==> src/rtl/p_config_pkg.sv <==
// Shared types and derived sizes for the host-to-ASIC configuration engine.
package p_config_pkg;

   typedef enum logic [1:0] {
      ST_IDLE   = 2'd0,
      ST_CONFIG = 2'd1,
      ST_SEND   = 2'd2,
      ST_LOCKED = 2'd3
   } state_e;

   localparam logic [1:0] MODE_IDLE   = 2'd0;
   localparam logic [1:0] MODE_CONFIG = 2'd1;
   localparam logic [1:0] MODE_LOCK   = 2'd2;

   localparam int FIELD_SCALAR_BASE = 1;

   function automatic int list_field_base(input int num_scalar);
      return num_scalar + FIELD_SCALAR_BASE;
   endfunction

   function automatic int total_words(input int num_scalar, input int num_list, input int list_depth);
      return num_scalar + num_list * list_depth;
   endfunction

   function automatic int beats_per_word(input int data_w, input int lane_w);
      return data_w / lane_w;
   endfunction

endpackage

==> src/rtl/p_config_word_serializer.sv <==
// Splits one DATA_W word into LANE_W beats, most-significant lane first.
// A new word is accepted on the same edge the previous word's last beat leaves.
module p_config_word_serializer
   import p_config_pkg::*;
#(
   parameter int DATA_W = 32,
   parameter int LANE_W = 8
) (
   input  logic              clk,
   input  logic              reset_n,
   input  logic              word_valid_i,
   input  logic [DATA_W-1:0] word_data_i,
   output logic              word_ready_o,
   output logic              beat_valid_o,
   output logic [LANE_W-1:0] beat_data_o,
   output logic              beat_last_o,
   input  logic              beat_ready_i
);

   localparam int BPW   = beats_per_word(DATA_W, LANE_W);
   localparam int CNT_W = (BPW > 1) ? $clog2(BPW) : 1;

   logic              valid_q, valid_d;
   logic              last_q, last_d;
   logic [DATA_W-1:0] shift_q, shift_d;
   logic [CNT_W-1:0]  cnt_q, cnt_d;
   logic              load_s, xfer_s;

   assign xfer_s       = valid_q && beat_ready_i;
   assign word_ready_o = !valid_q || (last_q && beat_ready_i);
   assign load_s       = word_valid_i && word_ready_o;

   assign beat_valid_o = valid_q;
   assign beat_data_o  = shift_q[DATA_W-1 -: LANE_W];
   assign beat_last_o  = last_q;

   // Next beat: load a fresh word, advance within the word, or drain to idle.
   always_comb begin
      valid_d = valid_q;
      last_d  = last_q;
      shift_d = shift_q;
      cnt_d   = cnt_q;
      if (load_s) begin
         valid_d = 1'b1;
         shift_d = word_data_i;
         cnt_d   = '0;
         last_d  = (BPW == 1);
      end else if (xfer_s) begin
         if (last_q) begin
            valid_d = 1'b0;
            last_d  = 1'b0;
            shift_d = '0;
            cnt_d   = '0;
         end else begin
            shift_d = shift_q << LANE_W;
            cnt_d   = cnt_q + 1'b1;
            last_d  = (cnt_q == CNT_W'(BPW - 2));
         end
      end else begin
         valid_d = valid_q;
      end
   end

   // Beat register.
   always_ff @(posedge clk) begin
      if (!reset_n) begin
         valid_q <= 1'b0;
         last_q  <= 1'b0;
         shift_q <= '0;
         cnt_q   <= '0;
      end else begin
         valid_q <= valid_d;
         last_q  <= last_d;
         shift_q <= shift_d;
         cnt_q   <= cnt_d;
      end
   end

endmodule

==> src/rtl/p_config_serializer.sv <==
// Host config register bank plus frame transmitter towards the ASIC link.
// Frame = every stored word in field order, each word split MSB lane first.
module p_config_serializer
   import p_config_pkg::*;
#(
   parameter int DATA_W     = 32,
   parameter int LANE_W     = 8,
   parameter int NUM_SCALAR = 9,
   parameter int NUM_LIST   = 2,
   parameter int LIST_DEPTH = 15,
   parameter int FIELD_W    = 5
) (
   input  logic               clk,
   input  logic               reset_n,
   input  logic               mode_valid,
   input  logic [1:0]         mode,
   input  logic               wr_valid,
   input  logic [FIELD_W-1:0] wr_field,
   input  logic [DATA_W-1:0]  wr_data,
   input  logic               send,
   output logic               tx_valid,
   output logic [LANE_W-1:0]  tx_data,
   output logic               tx_last,
   input  logic               tx_ready,
   output logic               done_pulse,
   output logic               busy,
   output logic               locked,
   output logic               err_overflow,
   output logic               err_field
);

   localparam int TOTAL     = total_words(NUM_SCALAR, NUM_LIST, LIST_DEPTH);
   localparam int ADDR_W    = (TOTAL > 1) ? $clog2(TOTAL) : 1;
   localparam int PTR_W     = $clog2(LIST_DEPTH + 1);
   localparam int LIST_BASE = list_field_base(NUM_SCALAR);

   state_e            state_q, state_d;
   logic [DATA_W-1:0] words_q [TOTAL];
   logic [PTR_W-1:0]  ptr_q [NUM_LIST];
   logic [PTR_W-1:0]  ptr_d [NUM_LIST];
   logic              err_ovf_q, err_ovf_d;
   logic              err_fld_q, err_fld_d;
   logic [ADDR_W-1:0] widx_q, widx_d;
   logic              last_word_q, last_word_d;
   logic              done_q, boot_q, busy_q, locked_q;

   logic              wr_en_s, send_go_s, frame_end_s;
   logic [ADDR_W-1:0] wr_idx_s, load_idx_s;
   logic              word_valid_s, word_ready_s, word_load_s;
   logic [DATA_W-1:0] word_data_s;
   logic              beat_valid_s, beat_last_s;
   logic [LANE_W-1:0] beat_data_s;

   // Mode commands, field writes and send/complete transitions.
   always_comb begin
      state_d     = state_q;
      ptr_d       = ptr_q;
      err_ovf_d   = err_ovf_q;
      err_fld_d   = err_fld_q;
      wr_en_s     = 1'b0;
      wr_idx_s    = '0;
      send_go_s   = 1'b0;
      frame_end_s = 1'b0;
      if (mode_valid && (state_q != ST_SEND)) begin
         case (mode)
            MODE_CONFIG: begin
               state_d   = ST_CONFIG;
               err_ovf_d = 1'b0;
               err_fld_d = 1'b0;
               for (int l = 0; l < NUM_LIST; l++) begin
                  ptr_d[l] = '0;
               end
            end
            MODE_LOCK: begin
               if (state_q == ST_CONFIG) begin
                  state_d = ST_LOCKED;
               end else begin
                  state_d = state_q;
               end
            end
            MODE_IDLE: state_d = ST_IDLE;
            default:   state_d = state_q;
         endcase
      end else if (state_q == ST_CONFIG) begin
         if (wr_valid) begin
            if ((wr_field >= FIELD_W'(FIELD_SCALAR_BASE)) && (wr_field <= FIELD_W'(NUM_SCALAR))) begin
               wr_en_s  = 1'b1;
               wr_idx_s = ADDR_W'(wr_field - FIELD_W'(FIELD_SCALAR_BASE));
            end else begin
               // Flag as invalid unless a list field claims it below.
               err_fld_d = 1'b1;
               for (int l = 0; l < NUM_LIST; l++) begin
                  if (wr_field == FIELD_W'(LIST_BASE + l)) begin
                     err_fld_d = err_fld_q;
                     if (ptr_q[l] == PTR_W'(LIST_DEPTH)) begin
                        err_ovf_d = 1'b1;
                     end else begin
                        wr_en_s  = 1'b1;
                        wr_idx_s = ADDR_W'(NUM_SCALAR + l * LIST_DEPTH) + ADDR_W'(ptr_q[l]);
                        ptr_d[l] = ptr_q[l] + 1'b1;
                     end
                  end else begin
                     ptr_d[l] = ptr_d[l];
                  end
               end
            end
         end else begin
            wr_en_s = 1'b0;
         end
         if (send) begin
            send_go_s = 1'b1;
            state_d   = ST_SEND;
         end else begin
            send_go_s = 1'b0;
         end
      end else if (state_q == ST_SEND) begin
         if (beat_valid_s && tx_ready && beat_last_s && last_word_q) begin
            frame_end_s = 1'b1;
            state_d     = ST_CONFIG;
         end else begin
            frame_end_s = 1'b0;
         end
      end else begin
         state_d = state_q;
      end
   end

   // Word feed; a write committed alongside send is forwarded into word 0.
   always_comb begin
      load_idx_s   = (state_q == ST_SEND) ? widx_q : '0;
      word_valid_s = send_go_s || ((state_q == ST_SEND) && !last_word_q);
      if (wr_en_s && (wr_idx_s == load_idx_s)) begin
         word_data_s = wr_data;
      end else begin
         word_data_s = words_q[load_idx_s];
      end
      word_load_s = word_valid_s && word_ready_s;
      widx_d      = widx_q;
      last_word_d = last_word_q;
      if (word_load_s) begin
         widx_d      = load_idx_s + ADDR_W'(1);
         last_word_d = (load_idx_s == ADDR_W'(TOTAL - 1));
      end else begin
         widx_d = widx_q;
      end
   end

   // State, bank and status registers.
   always_ff @(posedge clk) begin
      if (!reset_n) begin
         state_q     <= ST_IDLE;
         for (int w = 0; w < TOTAL; w++) begin
            words_q[w] <= '0;
         end
         for (int l = 0; l < NUM_LIST; l++) begin
            ptr_q[l] <= '0;
         end
         err_ovf_q   <= 1'b0;
         err_fld_q   <= 1'b0;
         widx_q      <= '0;
         last_word_q <= 1'b0;
         done_q      <= 1'b0;
         boot_q      <= 1'b1;
         busy_q      <= 1'b0;
         locked_q    <= 1'b0;
      end else begin
         state_q     <= state_d;
         if (wr_en_s) begin
            words_q[wr_idx_s] <= wr_data;
         end
         ptr_q       <= ptr_d;
         err_ovf_q   <= err_ovf_d;
         err_fld_q   <= err_fld_d;
         widx_q      <= widx_d;
         last_word_q <= last_word_d;
         done_q      <= boot_q || frame_end_s;
         boot_q      <= 1'b0;
         busy_q      <= (state_d == ST_SEND);
         locked_q    <= (state_d == ST_LOCKED);
      end
   end

   p_config_word_serializer #(
      .DATA_W (DATA_W),
      .LANE_W (LANE_W)
   ) u_word_ser (
      .clk          (clk),
      .reset_n      (reset_n),
      .word_valid_i (word_valid_s),
      .word_data_i  (word_data_s),
      .word_ready_o (word_ready_s),
      .beat_valid_o (beat_valid_s),
      .beat_data_o  (beat_data_s),
      .beat_last_o  (beat_last_s),
      .beat_ready_i (tx_ready)
   );

   assign tx_valid     = beat_valid_s;
   assign tx_data      = beat_data_s;
   assign tx_last      = beat_valid_s && beat_last_s && last_word_q;
   assign done_pulse   = done_q;
   assign busy         = busy_q;
   assign locked       = locked_q;
   assign err_overflow = err_ovf_q;
   assign err_field    = err_fld_q;

endmodule
==> config.mk <==
export PLATFORM = asap7
export DESIGN_NAME = p_config_serializer
export DESIGN_NICKNAME = d
export VERILOG_FILES = /design/src/rtl/p_config_pkg.sv /design/src/rtl/p_config_word_serializer.sv /design/src/rtl/p_config_serializer.sv
export SDC_FILE = /design/constraint.sdc
export NUM_CORES = 2
export LEC_CHECK = 0
export BUFFER_PORTS_ARGS = -buffer_cell BUFx2_ASAP7_75t_R
export CAP_MARGIN = 10
export CORE_ASPECT_RATIO = 0.6
export CORE_MARGIN = 1
export CORE_UTILIZATION = 56
export CORNER = TC
export CTS_CLUSTER_SIZE = 10
export DETAILED_ROUTE_END_ITERATION = 12
export GPL_TIMING_DRIVEN = 0
export PLACE_DENSITY = 0.86
export SYNTH_ARGS = -nofsm -noshare
export SYNTH_HDL_FRONTEND = slang
export SYNTH_SLANG_ARGS = --single-unit
==> constraint.sdc <==
# times in ps, capacitances in fF
create_clock -name clk -period 420 [get_ports clk]
set_input_delay 21 -clock clk [delete_from_list [all_inputs] [get_ports clk]]
set_output_delay 21 -clock clk [all_outputs]
set_load 0.5 [all_outputs]
* After elaboration in Yosys (flattened, before gate mapping)
Memory sizes are Yosys's and may differ from the RTL's.
Index checks and enable logic that the tools add are counted.
** Word-level totals
- Bits in registers :: 59
- RAM bits :: 1248
- Input bits :: 45
- Output and inout bits :: 15
- Logic and storage cells :: 147
- Memories :: 1
** Operators by class
- Add/subtract/negate cells :: 7
- $lt $le $gt $ge :: 2
- Equal/unequal tests :: 20
- Multiplexer cells :: 71
- Bitwise operators :: 1
- Reductions and logical operators :: 30
** Memory list
- words_q :: depth 39, bits a word 32, rd ports 1, clocked after memory_dff 0, write ports 39, line p_config_serializer.sv:38 : logic [DATA_W-1:0] words_q [TOTAL];
** Operator list (count)
- $mux 32 :: 5
- $mux 6 :: 8
- $mux 8 :: 5
- $mux 1 :: 39
- $reduce_or 32->1 :: 1
- $reduce_and 6->1 :: 3
- $mux 4 :: 4
- $mux 2 :: 7
- $ne 2x2->1 const B :: 6
- $reduce_bool 2->1 :: 6
- $logic_and 1x1->1 :: 11
- $eq 2x2->1 const B :: 5
- $eq 5x4->1 const B :: 2
- $mux 5 :: 2
- $add 4x1->4 const B :: 2
- $eq 4x4->1 const B :: 2
- $add 5x4->6 const A :: 1
- $add 6x1->6 const B :: 1
- $eq 6x6->1 :: 1
- $eq 6x6->1 const B :: 1
- $pmux 2 s3 :: 1
- $sub 5x1->6 const B :: 1
- $add 4x4->5 const A :: 1
- $ge 5x1->1 const B :: 1
- 11 further kinds :: 15

* Logic depth before layout (Yosys ltp)
- Depth after elaboration :: 14
- Gate-level depth with buffers :: 13
- Gate-level depth less buffers :: 8

* By module
From an unflattened synthesis, not the netlist that was laid out.
** Unflattened totals
- Cells, all modules :: 8003
- Area, all modules :: 941.897 µm²
** Modules (own cells, without submodules)
- p_config_serializer :: times used 1, cells each 7805, area each 915.916 µm², sequential area each 370.624 µm²
- p_config_word_serializer :: times used 1, cells each 198, area each 25.982 µm², sequential area each 10.498 µm²

* Worst setup path after synthesis
No wires, ideal clock.
- Path kind :: reg2reg
- Start point :: reg state_q[1]
- End point :: mem words_q[34][10]
- Library setup time :: 17.7 ps
- Arrival time :: 390.6 ps
- Required time :: 402.3 ps
- Path slack :: 11.7 ps
- Stages on the path, launching flop included :: 12
- Path buffers :: 3
- Clock period less this slack :: 408.3 ps
- Cells stage by stage :: DFFHQNx1 > INVx2 > OR4x1 > BUFx3 > OR5x1 > AND4x2 > AND5x2 > BUFx12f > NAND2x2 > BUFx6f > AND3x1 > AO21x2
** RTL lines
- from (decl) :: line p_config_serializer.sv:37 : state_e state_q, state_d;
- from (signal assigned) :: line p_config_serializer.sv:167 : state_q <= state_d;
- to (decl) :: line p_config_serializer.sv:38

* Worst setup path in the final report
- Start point :: reg state_q[0]
- End point :: reg u_word_ser.shift_q[17]
** On the way
- Word-level cells in the longest chain between the ends :: 7
- Elaborated cells between the ends (all ways) :: 20
- Classes of those cells :: eq/ne: 4; mux: 9; reduce/logical: 6; memory: 1
** Ends and longest elaborated chain
- parallel branches: the longest is 7 deep, another holds $mem_v2 39x32
- to (signal assigned) :: line p_config_word_serializer.sv:74 : shift_q <= shift_d;
- to (decl) :: line p_config_word_serializer.sv:25 : logic [DATA_W-1:0] shift_q, shift_d;
Several ways; the timed one is not identified.
A chain may end at the register's enable or synchronous reset.

==> flow_summary.json <==
{
  "syn-num-nets": 7758,
  "violations": "negative setup slack",
  "rrSetupSlack_ps": -41,
  "ys_seq_area_share_pct": 41.39,
  "grt_use_total_pct": 25.15,
  "grt_first_pass_wirelength_mm": 52.06,
  "finalWirelength_mm": 41.05,
  "drv_slew": 0,
  "power_uw": 9600,
  "io_pins": 60,
  "netlist_area_sq_um": 920.8,
  "multiInputGateArea_sq_um": 424.6,
  "path_clk_slew_ps": 12,
  "synth_top_cell_by_area": "DFFHQNx1",
  "hold_viol": 0,
  "final_antenna_net_count": 0,
  "grt_pass1_vias": 70106,
  "synth_cell_type_count": 47,
  "avgRoutedWirePerCell_um": 4.798,
  "grt-ovfl-total": 0,
  "cap_violations": 0,
  "dieArea_sq_um": 1816,
  "crit_arrival_ps": 566,
  "power_density_nw_per_um2": 9101,
  "setup_viol": 1211,
  "num_antenna_cells": 0,
  "p_leak_uw": 1.230,
  "final_cell_mix": "1509 x AO21x1, 1305 x DFFHQNx1, 1291 x INVx1, 1286 x AND3x1, 606 x BUFx2",
  "first_pass_iters": 8,
  "dieWidth_um": 54.35,
  "root_buffer": "BUFx16f",
  "ys.flop_type": "DFFHQNx1",
  "worstSetupStartpointType": "flop",
  "finalSetupTns_ps": -20079,
  "cts_buffer_depth": 4,
  "hold_class": "primary input to flop",
  "dr_total_vias": 90528,
  "post-place-ws_ps": -120.3,
  "setup_ws_ps": -40.87,
  "worstSetupEndpointType": "flop",
  "postSynth.asyncResetShare_pct": 0,
  "dp_hpwl_mm": 28.64,
  "synth_area_leaders": "DFFHQNx1 41%, AO21x1 14%, AND3x1 12%, INVx1 6.2%, BUFx2 5.4%",
  "slew-limit-headroom_pct": 62.58,
  "synth_top_area_share_pct": 41.39,
  "area_delta_synth_final_pct": 14.56,
  "avgSynthCellArea_sq_um": 0.1194,
  "drive_gt1_share_pct": 26.32,
  "placed_cells": 8112,
  "port_buffers": 49,
  "min_path_cells": 7,
  "period_minus_slack_ps": 460.9,
  "stdcell_count": 8557,
  "via_per_inst": 10.58,
  "seqCellArea_sq_um": 381.2,
  "drt_iter0_markers": 4294,
  "dieHeight_um": 33.41,
  "nFillCells": 6934,
  "crit_type": "flop to flop",
  "cts_buffers": 156,
  "nets": 8245,
  "cts_tree": "built",
  "holdWs_ps": 9.906,
  "outcome": "finished with violations",
  "rsz0062_at_grt": "yes",
  "drc": 0,
  "synthCells": 7713,
  "required_ps": 525,
  "worstSkewPairLatency_ps": 127,
  "rows": 116,
  "max_clock_freq_mhz": 2170,
  "htreeDepth": 4,
  "reg2reg_depth": 10,
  "grt_max_degree": 12,
  "place.gp.congestion": 0.8220,
  "crit_fanout": 10,
  "fin_skew_ps": 12.64,
  "synth_warnings": 4,
  "peakVddDrop_uv": 5349,
  "worst_pin_slew_ps": 119.7,
  "cts.sinks": 1307,
  "start_util_pct": 56.24,
  "fin_crit_sh_pct": 109.7,
  "final_common_cell": "AO21x1",
  "ys_ff_latch": 1307,
  "design.core.area_sq_um": 1637
}
==> per-layer routing <==
layer	vias up	wire, um	track usage [%]
M1	26930	-	-
M2	43602	9311	49.35
M3	14641	14370	38.11
M4	3787	12470	27.67
M5	1479	2678	8.357
M6	89	2123	5.699
M7	-	100	0.2388
==> repair_timing <==
item                                    CTS  global route
gates resized for setup                 663           245
gates cloned                             15            36
setup endpoints to repair              1291          1227
hold buffers                            142             0
endpoints found under the hold margin  1059             0
setup buffers                            34            54
pin swaps                               122           114
==> kinds of logic (layout without fill, tap and decap cells) <==
kind of cell | after synthesis | after routing | share of synthesized area, %
AND/OR/NAND/NOR | 1987 | 1987 | 19.26
AO/OA/AOI/OAI | 2323 | 2323 | 26.32
buffers and inverters | 2089 | 2583 | 12.91
XOR/XNOR | 7 | 7 | 0.1219
flip-flops | 1307 | 1307 | 41.39
==> area by class of cell <==
type                       count  share of cell area [%]
clock inverter                 4                  0.1216
inverter                    1297                   5.395
tap                          350                  0.9675
clock buffer                 161                   6.466
sequential                  1307                   36.13
timing repair buffer         329                   2.876
buffer                       792                   7.792
multi-input combinational   4317                   40.25
==> Yosys cell counts (all sizes together), types with 4 or more instances <==
cell / n
BUF: 792
AOI211: 48
AND2: 243
NAND3: 4
NAND2: 160
OA21: 92
AOI22: 55
AND3: 1291
OR5: 19
OA33: 18
INV: 1297
AO222: 28
OA22: 49
OA222: 113
AND4: 35
AO22: 5
AOI21: 28
AOI221: 5
OR2: 5
OAI22: 5
AO21: 1599
OAI21: 15
OA211: 150
OR3: 65
AO221: 67
NOR2: 128
DFFHQN: 1307
AO32: 38
XNOR2: 6
OR4: 35
==> worst paths after layout <==
check | endpoint | start
hold / removal | u_word_ser.shift_q[15] | wr_data[15]
hold reg to reg | done_pulse | boot_q
setup / recovery | u_word_ser.shift_q[17] | state_q[0]
setup reg to reg | u_word_ser.shift_q[17] | state_q[0]
==> metrics by stage <==
stage	utilization [%]	cell area (sq um)
after floorplan	-	920.8
after global placement	57.08	934.5
after detailed placement	57.08	934.5
after CTS	63.40	1038
after global routing	64.43	1055
final	64.43	1055
==> registers in the layout, indices dropped and copies added (netlist names) <==
register                 count
err_field                    1
u_word_ser.shift_q          32
words_q                   1248
err_overflow                 1
ptr_q                        8
boot_q                       1
widx_q                       6
done_pulse                   1
u_word_ser.cnt_q             2
state_q                      2
busy                         1
u_word_ser.beat_last_o       1
locked                       1
last_word_q                  1
u_word_ser.beat_valid_o      1
==> where the power goes <==
| part | switching (uW) | internal, uW | leakage, uW |
|---|---|---|---|
| combinational | 371 | 162 | 0.831 |
| clock | 1640 | 3690 | 0.113 |
| sequential | 5.98 | 3730 | 0.286 |
| total | 2010 | 7590 | 1.23 |
==> worst max-delay path: stages (launching register included) <==
cell      delay (ps)
DFFHQNx1          52
BUFx6f            25
BUFx6f            20
AND3x2            32
BUFx3             47
BUFx3             50
BUFx3             49
OA211x2           51
AOI211x1          30
OA31x2            40
OA211x2           26
Note: power is estimated with default switching activity, not from simulation.
